### src/rtl/freq_div_pkg.sv
// Shared definitions for the programmable frequency divider.
// Contents:
//   state_t      - divider FSM states (IDLE, RUN)
//   DEF_MIN_DIV  - default smallest divisor honoured by the divider
//   DIV_*        - the four standard divisors issued by the divisor selector
package freq_div_pkg;

  typedef enum logic [0:0] {
    IDLE = 1'b0,
    RUN  = 1'b1
  } state_t;

  localparam int DEF_MIN_DIV = 2;

  localparam logic [31:0] DIV_512K  = 32'd512000;
  localparam logic [31:0] DIV_1024K = 32'd1024000;
  localparam logic [31:0] DIV_2048K = 32'd2048000;
  localparam logic [31:0] DIV_4096K = 32'd4096000;

endpackage

### src/rtl/freq_div_n_if.sv
// Divider control/status bundle between the divisor selector (master) and the
// frequency divider (slave).
// Signals:
//   en        master->slave  run enable
//   DivN      master->slave  requested divisor
//   clk_out   slave->master  divided square wave (registered)
//   tick      slave->master  one-cycle pulse in the last cycle of each period
//   running   slave->master  high while the divider is in RUN
//   active_n  slave->master  divisor currently in use, after clamping
interface freq_div_n_if #(
  parameter int WIDTH = 32
);

  logic             en;
  logic [WIDTH-1:0] DivN;
  logic             clk_out;
  logic             tick;
  logic             running;
  logic [WIDTH-1:0] active_n;

  modport master (
    output en,
    output DivN,
    input  clk_out,
    input  tick,
    input  running,
    input  active_n
  );

  modport slave (
    input  en,
    input  DivN,
    output clk_out,
    output tick,
    output running,
    output active_n
  );

endinterface

### src/rtl/div_counter.sv
// Wrap counter for the frequency divider. The count register runs
// 0..limit-1; clear forces it to 0, inc advances it with wrap, and with
// neither asserted it holds.
// Ports:
//   clk, rst   clock and asynchronous active-high reset
//   clear      force the count to 0 on the next edge (priority over inc)
//   inc        advance the count, wrapping after limit-1
//   limit      current period length
//   cnt_next   value the count register takes on the next edge
//   wrap       the count is at limit-1 (last cycle of the period)
module div_counter #(
  parameter int WIDTH = 32
) (
  input  logic             clk,
  input  logic             rst,
  input  logic             clear,
  input  logic             inc,
  input  logic [WIDTH-1:0] limit,
  output logic [WIDTH-1:0] cnt_next,
  output logic             wrap
);

  logic [WIDTH-1:0] cnt_r;

  assign wrap = (cnt_r == (limit - WIDTH'(1)));

  // Next count: clear beats increment; increment wraps to 0 on the last cycle.
  always_comb begin
    cnt_next = cnt_r;
    if (clear) begin
      cnt_next = '0;
    end else if (inc) begin
      if (wrap) begin
        cnt_next = '0;
      end else begin
        cnt_next = cnt_r + WIDTH'(1);
      end
    end else begin
      cnt_next = cnt_r;
    end
  end

  // Count register.
  always_ff @(posedge clk or posedge rst) begin
    if (rst) begin
      cnt_r <= '0;
    end else begin
      cnt_r <= cnt_next;
    end
  end

endmodule

### src/rtl/freq_div_n.sv
// Programmable frequency divider. Counts clk cycles and produces a registered
// divided square wave (clk_out) plus a one-cycle tick in the last cycle of
// every period. The requested divisor is clamped up to MIN_DIV.
// Ports:
//   clk   system clock
//   rst   asynchronous active-high reset
//   bus   freq_div_n_if slave: en/DivN in, clk_out/tick/running/active_n out
// Build option:
//   FREQ_DIV_SHADOW_EN defined   - a new divisor is loaded only at the wrap
//                                  edge, so the current period always completes.
//   FREQ_DIV_SHADOW_EN undefined - any change of the clamped divisor restarts
//                                  the period on the next edge.
module freq_div_n
  import freq_div_pkg::*;
#(
  parameter int WIDTH   = 32,
  parameter int MIN_DIV = DEF_MIN_DIV
) (
  input  logic          clk,
  input  logic          rst,
  freq_div_n_if.slave   bus
);

  localparam logic [WIDTH-1:0] MIN_DIV_W = WIDTH'(MIN_DIV);

  function automatic logic [WIDTH-1:0] clamp(input logic [WIDTH-1:0] x);
    if (x < MIN_DIV_W) begin
      return MIN_DIV_W;
    end else begin
      return x;
    end
  endfunction

  state_t           state_r;
  state_t           state_next_s;
  logic [WIDTH-1:0] active_r;
  logic [WIDTH-1:0] active_next_s;
  logic [WIDTH-1:0] div_req_s;
  logic [WIDTH-1:0] cnt_next_s;
  logic             wrap_s;
  logic             cnt_clear_s;
  logic             cnt_inc_s;
  logic             run_next_s;
  logic             clk_out_next_s;
  logic             tick_next_s;
  logic             clk_out_r;
  logic             tick_r;
  logic             running_r;

  assign div_req_s = clamp(bus.DivN);

  div_counter #(
    .WIDTH (WIDTH)
  ) u_counter (
    .clk      (clk),
    .rst      (rst),
    .clear    (cnt_clear_s),
    .inc      (cnt_inc_s),
    .limit    (active_r),
    .cnt_next (cnt_next_s),
    .wrap     (wrap_s)
  );

  // FSM next state, divisor shadow and counter control.
  always_comb begin
    state_next_s  = state_r;
    active_next_s = active_r;
    cnt_clear_s   = 1'b1;
    cnt_inc_s     = 1'b0;
    case (state_r)
      IDLE: begin
        if (bus.en) begin
          state_next_s  = RUN;
          active_next_s = div_req_s;
        end else begin
          state_next_s  = IDLE;
        end
      end
      RUN: begin
        if (!bus.en) begin
          // Leaving RUN wins over a simultaneous wrap: no divisor reload.
          state_next_s = IDLE;
        end else begin
          state_next_s = RUN;
`ifdef FREQ_DIV_SHADOW_EN
          cnt_clear_s = 1'b0;
          cnt_inc_s   = 1'b1;
          if (wrap_s) begin
            active_next_s = div_req_s;
          end else begin
            active_next_s = active_r;
          end
`else
          if (div_req_s != active_r) begin
            // Divisor changed: restart the period with the new value.
            active_next_s = div_req_s;
          end else begin
            cnt_clear_s = 1'b0;
            cnt_inc_s   = 1'b1;
            // Reload at the wrap as well; the value is unchanged on this path.
            if (wrap_s) begin
              active_next_s = div_req_s;
            end else begin
              active_next_s = active_r;
            end
          end
`endif
        end
      end
      default: begin
        state_next_s = IDLE;
      end
    endcase
  end

  // Output decode on the post-edge count/divisor so the flops present the
  // values that belong to the cycle being entered.
  always_comb begin
    run_next_s     = (state_next_s == RUN);
    clk_out_next_s = run_next_s && (cnt_next_s < (active_next_s >> 1));
    tick_next_s    = run_next_s && (cnt_next_s == (active_next_s - WIDTH'(1)));
  end

  // State, shadow divisor and output registers.
  always_ff @(posedge clk or posedge rst) begin
    if (rst) begin
      state_r   <= IDLE;
      active_r  <= '0;
      clk_out_r <= 1'b0;
      tick_r    <= 1'b0;
      running_r <= 1'b0;
    end else begin
      state_r   <= state_next_s;
      active_r  <= active_next_s;
      clk_out_r <= clk_out_next_s;
      tick_r    <= tick_next_s;
      running_r <= run_next_s;
    end
  end

  assign bus.clk_out  = clk_out_r;
  assign bus.tick     = tick_r;
  assign bus.running  = running_r;
  assign bus.active_n = active_r;

endmodule

### src/flat_wrapper.sv
// flat-port wrapper written by rule: the top's interface ports become plain ports
module freq_div_n_flat import freq_div_pkg::*;
#(
  parameter int WIDTH   = 32,
  parameter int MIN_DIV = DEF_MIN_DIV
)
  (clk, rst, bus_en, bus_DivN, bus_clk_out, bus_tick, bus_running, bus_active_n);
  freq_div_n_if #(.WIDTH(WIDTH)) bus_i ();
  input  logic clk;
  input  logic rst;
  input wire logic [$bits(bus_i.en)-1:0] bus_en;
  input wire logic [$bits(bus_i.DivN)-1:0] bus_DivN;
  output wire logic [$bits(bus_i.clk_out)-1:0] bus_clk_out;
  output wire logic [$bits(bus_i.tick)-1:0] bus_tick;
  output wire logic [$bits(bus_i.running)-1:0] bus_running;
  output wire logic [$bits(bus_i.active_n)-1:0] bus_active_n;
  assign bus_i.en = bus_en;
  assign bus_i.DivN = bus_DivN;
  assign bus_clk_out = bus_i.clk_out;
  assign bus_tick = bus_i.tick;
  assign bus_running = bus_i.running;
  assign bus_active_n = bus_i.active_n;
  freq_div_n #(.WIDTH(WIDTH), .MIN_DIV(MIN_DIV)) u_core (.clk(clk), .rst(rst), .bus(bus_i));
endmodule
### config.mk
export PLATFORM = ihp-sg13g2
export DESIGN_NAME = freq_div_n_flat
export DESIGN_NICKNAME = d
export VERILOG_FILES = /design/src/rtl/freq_div_pkg.sv /design/src/rtl/freq_div_n_if.sv /design/src/rtl/div_counter.sv /design/src/rtl/freq_div_n.sv /design/src/flat_wrapper.sv
export SDC_FILE = /design/constraint.sdc
export NUM_CORES = 1
export LEC_CHECK = 0
export ABC_CLOCK_PERIOD_IN_PS = 2500
export BUFFER_PORTS_ARGS = -buffer_cell sg13g2_buf_4
export CORE_MARGIN = 20
export CORE_UTILIZATION = 57
export DETAILED_ROUTE_END_ITERATION = 7
export PLACE_DENSITY = 0.87
export SLEW_MARGIN = 25
export SYNTH_ARGS = -nofsm -noshare
export SYNTH_HDL_FRONTEND = slang
export SYNTH_SLANG_ARGS = --single-unit
### constraint.sdc
create_clock -name clk -period 2.5 [get_ports clk]
set_input_delay 0.25 -clock clk [delete_from_list [all_inputs] [get_ports clk]]
set_output_delay 0.25 -clock clk [all_outputs]
set_load 0.05 [all_outputs]
==> results of run 1 <==
==> cells in the mapped netlist <==
cell type	instances	area share, %
nand3_1	45	3.0
a21o_1	12	1.1
o21ai_1	85	5.6
nor4_2	4	0.64
a22oi_1	22	1.7
nand2b_1	20	1.3
inv_2	2	0.11
buf_1	64	3.4
buf_2	23	1.5
a21oi_2	4	0.43
a21oi_1	66	4.4
nor4_1	34	2.7
nand3b_1	14	1.3
a221oi_1	22	2.3
and2_1	30	2.0
dfrbpq_1	67	24
nand4_1	41	3.3
or4_1	8	0.85
or2_1	15	1.0
inv_1	55	2.2
nor2b_1	19	1.3
and4_1	18	1.9
buf_8	4	0.69
nor2_1	86	4.6
and3_1	17	1.6
xor2_1	36	3.8
nand2_1	71	3.8
mux2_1	30	4.0
nor2_2	1	0.080
xnor2_1	91	9.7
nor3_2	3	0.36
or3_1	10	0.93
buf_4	16	1.7
nand2_2	2	0.16
nor3_1	38	2.5
==> timing repair <==
action,CTS,global route
endpoints found under the setup margin,2,2
resized for setup,19,7
setup buffers,11,1
pin swaps,29,15
gates cloned,0,0
==> flip-flops by register name, summed over array words and instances, names as in the netlist <==
| name | count |
|---|---|
| u_core.bus.tick | 1 |
| u_core.state_r | 1 |
| u_core.u_counter.cnt_r | 32 |
| u_core.bus.clk_out | 1 |
| u_core.bus.active_n | 32 |
==> area by class of cell <==
| cell class | instances | area [um2] |
|---|---|---|
| multi-input combinational | 844 | 9204 |
| clock inverter | 13 | 70.76 |
| fill | 956 | 6047 |
| clock buffer | 17 | 749.3 |
| inverter | 57 | 313.9 |
| sequential | 67 | 3284 |
| timing repair buffer | 406 | 3700 |
==> worst max-delay path, stage by stage, from the launching register on <==
cell and delay [ns]:
dfrbpq_2 0.19, nor4_2 0.23, buf_2 0.18, and4_2 0.26
a22oi_1 0.12, nor4_2 0.19, a21oi_2 0.07, buf_2 0.11
buf_1 0.08, a21oi_2 0.11, buf_4 0.15, buf_2 0.10
nand2_1 0.09, a221oi_1 0.21, nand4_1 0.16, nor2_1 0.09
and4_1 0.16, and4_1 0.15
==> worst min path at each step <==
stage	startpoint	endpoint	slack, ns	cells past startpoint
finish	bus_DivN[29]	u_core.bus.active_n[29]$_DFF_PP0_	0.26	2
floorplan	bus_en	u_core.state_r$_DFF_PP0_	0.28	0
detailed placement	u_core.u_counter.cnt_r[26]$_DFF_PP0_	u_core.u_counter.cnt_r[26]$_DFF_PP0_	0.38	2
global placement	u_core.u_counter.cnt_r[26]$_DFF_PP0_	u_core.u_counter.cnt_r[26]$_DFF_PP0_	0.36	2
CTS	bus_DivN[29]	u_core.bus.active_n[29]$_DFF_PP0_	0.21	2
global route	bus_DivN[29]	u_core.bus.active_n[29]$_DFF_PP0_	0.22	2
==> power by group through the flow <==
stage / Combinational [mW] / Sequential (mW) / Clock, mW
3_3_place_gp: 0.794 / 1.52 / 0
4_1_cts: 0.839 / 1.51 / 1.41
3_5_place_dp: 0.816 / 1.53 / 0
6_report: 0.874 / 1.52 / 1.41
5_1_grt: 0.919 / 1.52 / 1.46
2_1_floorplan: 0.428 / 1.61 / 0
==> through the flow <==
stage / power [mW] / setup slack [ns]
finish: 3.796 / -0.2598
CTS: 3.763 / -0.09462
global route: 3.901 / -0.3686
detailed placement: 2.342 / -0.1962
floorplan: 2.042 / -0.03016
global placement: 2.318 / -0.09674
==> kinds of logic after synthesis <==
logic type      share of synthesized area (%)
compound gates                          15.65
xor+xnor                                13.50
mux                                     3.985
buf+inv                                 9.617
flops                                   24.03
simple gates                            33.22
==> per-layer routing <==
layer   global-route usage [%]  up-vias
Metal2                   35.81     4429
Metal4                   4.896       90
Metal5                  0.1454        -
Metal1                       -     4470
Metal3                   21.45     1110
==> flow_summary.toml, run 1 <==
[status]
outcome = "finished, violations left"
violations = "fanout limit, setup timing"

[global_route]
overflow = 0
grt_first_pass_wirelength_mm = 65.40
grt_max_degree = 17
grt_usage_pct = 15.02
antenna_found_initial = 0
grt_pass1_vias = 9263

[power]
p_seq_share_pct = 39.9
powerDensity_nw_per_um2 = 219.1
power.share.switching_pct = 26.33
internal_power_mw = 2.796
p_leak_nw = 521.4
peakVddDrop_mv = 5.905
p_sw_mw = 0.9993
combPwrFrac_pct = 23.0
clkPwrFrac_pct = 37.0

[cts]
cts.clk_slew.worst_paths_ns = 0.03
cts_tree = "done"
cts_root_buffer = "buf_8"
cts_buffer_depth = 2
holdBufCountCts = 0
numClockSinks = 67
clk_latency_ns = 0.30
cts_inserted_buffers = 17
h-tree-depth = 4

[routing]
wl_per_cell_um = 31.09
wl_metal4_mm = 8.317
drtIter0Drc = 1285
drc = 0
dr.pass1.iters = 5
wl_metal2_mm = 17.41
wl_metal3_mm = 17.23
routed_wl_mm = 43.65
vias_per_cell = 7.193
top_layer_used = "Metal5"
ant_nets = 0
num_vias = 10100

[placement]
place_area_um2 = 16300
io_buffers = 69
dpl.hpwl_mm = 33.53
place.gp.congestion = 0.6145
place_inst = 1363

[yosys]
ys_seq_elements = 67
synth_cells = 1075
synth_nets = 1110
seq_area_frac_synth_pct = 24.03
syn-cell-area_um2 = 13660
yosysWarnings = 1
syn_area_per_cell_um2 = 12.71
synth.distinct_cells = 35

[timing]
maxSlewHeadroom_pct = 86.03
clock_skew_ns = 0.006331
setup_ws_ns = -0.2598
drv_fanout = 1
worst_pin_slew_ns = 0.3503
rsz0062_at_grt = "yes"
fin_crit_sh_pct = 110.4
drv_slew = 0
hold_violations = 0
setup_tns_ns = -0.4953
clock.fmax_ghz = 0.3623
setup_viol = 2
holdWs_ns = 0.2555
period_minus_slack_ns = 2.760

[cells_and_area]
syn_to_final_growth_pct = 26.80
drive_above_1_share_pct = 13.46
utilization_pct = 74.12
nets = 1428
final_cell_mix = "274 x buf_1, 91 x xnor2_1, 85 x nor2_1, 85 x o21ai_1, 81 x buf_4"
diodes = 0
final_cells = 1404
final_common_cell = "buf_1"
fin_area_um2 = 17320

[floorplan]
fp.coreArea_um2 = 23370
tapCellCount = 0
die_w_um = 194.8
std_cell_rows = 40
initial_utilization_pct = 58.45
die_area_um2 = 37950
die_h_um = 194.8
num_io_pins = 70

[flow_run]
cap_violations = 0

[setup_path]
critPathArrivalTime_ns = 2.94
path_class = "flip-flop to flip-flop"
worstSetupEndpoint = "u_core.bus.tick$_DFF_PP0_"
worstPathRequired_ns = 2.68
worstSetupStartpoint = "u_core.bus.active_n[1]$_DFF_PP0_"
rr_endpoint = "u_core.bus.tick$_DFF_PP0_"
r2r_cells = 17
r2r_start = "u_core.bus.active_n[1]$_DFF_PP0_"
reg2reg_slack_ns = -0.26
critPathMaxFanout = 8
crit_path_start_kind = "flip-flop"
crit_path_end_kind = "flip-flop"

[min_path]
holdCritPathClass = "input port to flip-flop"
Note: power is estimated with default switching activity, not from simulation.
==> run 2: changes to the inputs <==
- CORE_MARGIN: 20 -> default
- CORE_UTILIZATION: 57 -> 46
- PLACE_DENSITY: 0.87 -> 0.73
==> flow_summary.toml, run 2 (same netlist as run 1, synthesis figures left out) <==
[setup_path]
crit_path_start_kind = "flip-flop"
crit_path_end_kind = "flip-flop"
critPathArrivalTime_ns = 2.88
path_class = "flip-flop to flip-flop"
r2r_start = "u_core.bus.active_n[5]$_DFF_PP0_"
worstPathRequired_ns = 2.68
critPathMaxFanout = 7
worstSetupStartpoint = "u_core.bus.active_n[5]$_DFF_PP0_"

[timing]
clock.fmax_ghz = 0.3713
hold_violations = 0
fin_crit_sh_pct = 107.7
worst_pin_slew_ns = 0.3239
period_minus_slack_ns = 2.694
drv_slew = 0
holdWs_ns = 0.1905
setup_viol = 2
setup_tns_ns = -0.3785
drv_fanout = 1
maxSlewHeadroom_pct = 87.08
setup_ws_ns = -0.1936
clock_skew_ns = 0.007755
rsz0062_at_grt = "yes"

[routing]
drtIter0Drc = 929
ant_nets = 0
drc = 0
vias_per_cell = 6.617
routed_wl_mm = 41.16
dr.pass1.iters = 5
num_vias = 9575
wl_per_cell_um = 28.45

[cells_and_area]
final_common_cell = "buf_1"
diodes = 0
nets = 1471
utilization_pct = 60.98
drive_above_1_share_pct = 14.17
fill_cells = 1628
syn_to_final_growth_pct = 30.48
final_cell_mix = "307 x buf_1, 91 x xnor2_1, 85 x o21ai_1, 84 x nor2_1, 82 x buf_4"
final_cells = 1447

[cts]
cts_tree = "done"
holdBufCountCts = 0
cts_inserted_buffers = 17
cts.clk_slew.worst_paths_ns = 0.03
clk_latency_ns = 0.30
cts_buffer_depth = 2
numClockSinks = 67
h-tree-depth = 4
cts_root_buffer = "buf_8"

[placement]
place_ws_ns = -0.2622
place_inst = 1394
dpl.hpwl_mm = 34.07
io_buffers = 69
place.gp.congestion = 0.5413

[floorplan]
initial_utilization_pct = 46.73
die_h_um = 207.3
fp.coreArea_um2 = 29230
tapCellCount = 0
std_cell_rows = 45
die_w_um = 207.3
die_area_um2 = 42990
num_io_pins = 70

[flow_run]
cap_violations = 0

[power]
p_leak_nw = 814.4
powerDensity_nw_per_um2 = 211.8
peakVddDrop_mv = 4.325

[global_route]
grt_max_degree = 17
antenna_found_initial = 0
grt_first_pass_wirelength_mm = 61.58
overflow = 0
grt_usage_pct = 12.75
grt_pass1_vias = 8974

[status]
violations = "fanout limit, setup timing"
outcome = "finished, violations left"

[min_path]
min_from = "bus_en"
holdCritPathClass = "input port to flip-flop"
-- run 2: cell count changes in the layout (fill, tap and decap cells not counted), moves of 3 or more --
cell     change
a21oi_2      +4
a21oi_1      -4
buf_2        +4
buf_1       +33
buf_16       +3
-- run 2: repair_timing --
item / 4_1_cts / 5_1_grt
setup buffers: 17 / 8
endpoints found under the setup margin: 2 / 2
resized for setup: 30 / 13
gates cloned: 0 / 0
pin swaps: 41 / 21
-- run 2: report_power, final --
group / internal, mW / switching (mW) / total (mW)
Clock: 0.973 / 0.423 / 1.40
Combinational: 0.338 / 0.524 / 0.863
Sequential: 1.49 / 0.0216 / 1.52
Total: 2.81 / 0.969 / 3.78
-- run 2: cell type report --
type	count	area, um2	area share [%]
multi-input cells	844	9232	51.79
repair buffers	449	4173	23.41
flip-flops and latches	67	3286	18.43
clock buffers	17	749.3	4.204
inverters	57	313.9	1.761
clock inverters	13	70.76	0.3970
-- run 2: stage by stage --
stage / power [mW] / area [um2]
floorplan: 2.042 / 13770
global placement: 2.342 / 16560
detailed placement: 2.355 / 16560
CTS: 3.765 / 17670
global route: 3.902 / 17820
finish: 3.776 / 17820
-- run 2: path summary, 6_finish.rpt --
path | end | slack (ns) | cells after the start
worst max register to register | u_core.bus.tick$_DFF_PP0_ | -0.19 | 18
min in group asynchronous | u_core.u_counter.cnt_r[20]$_DFF_PP0_ | 0.32 | 2
max in group asynchronous | u_core.u_counter.cnt_r[4]$_DFF_PP0_ | 1.51 | 4
worst min-delay path | u_core.state_r$_DFF_PP0_ | 0.19 | 2
worst max-delay path | u_core.bus.tick$_DFF_PP0_ | -0.19 | 18
worst min register to register | u_core.u_counter.cnt_r[26]$_DFF_PP0_ | 0.38 | 2
-- run 2: metal layers --
metal   track usage (%)  wire length, um  vias to the layer above
Metal3            19.83            17940                      609
Metal1                -                -                     4541
Metal2            31.07            18880                     4412
Metal4            1.325             4208                       13
Metal5          0.04955              131                        -
-- run 2: worst max-delay path: stages (launching register included) --
cell      delay [ns]
dfrbpq_1        0.20
buf_2           0.11
nor2_1          0.18
nand4_1         0.20
buf_4           0.12
nor2_2          0.09
or4_1           0.10
nand4_1         0.16
and4_2          0.18
buf_1           0.08
a21oi_2         0.08
buf_8           0.11
buf_16          0.08
nand2_1         0.11
a221oi_1        0.22
nand4_1         0.14
nor2_1          0.09
and4_1          0.20
and4_1          0.14
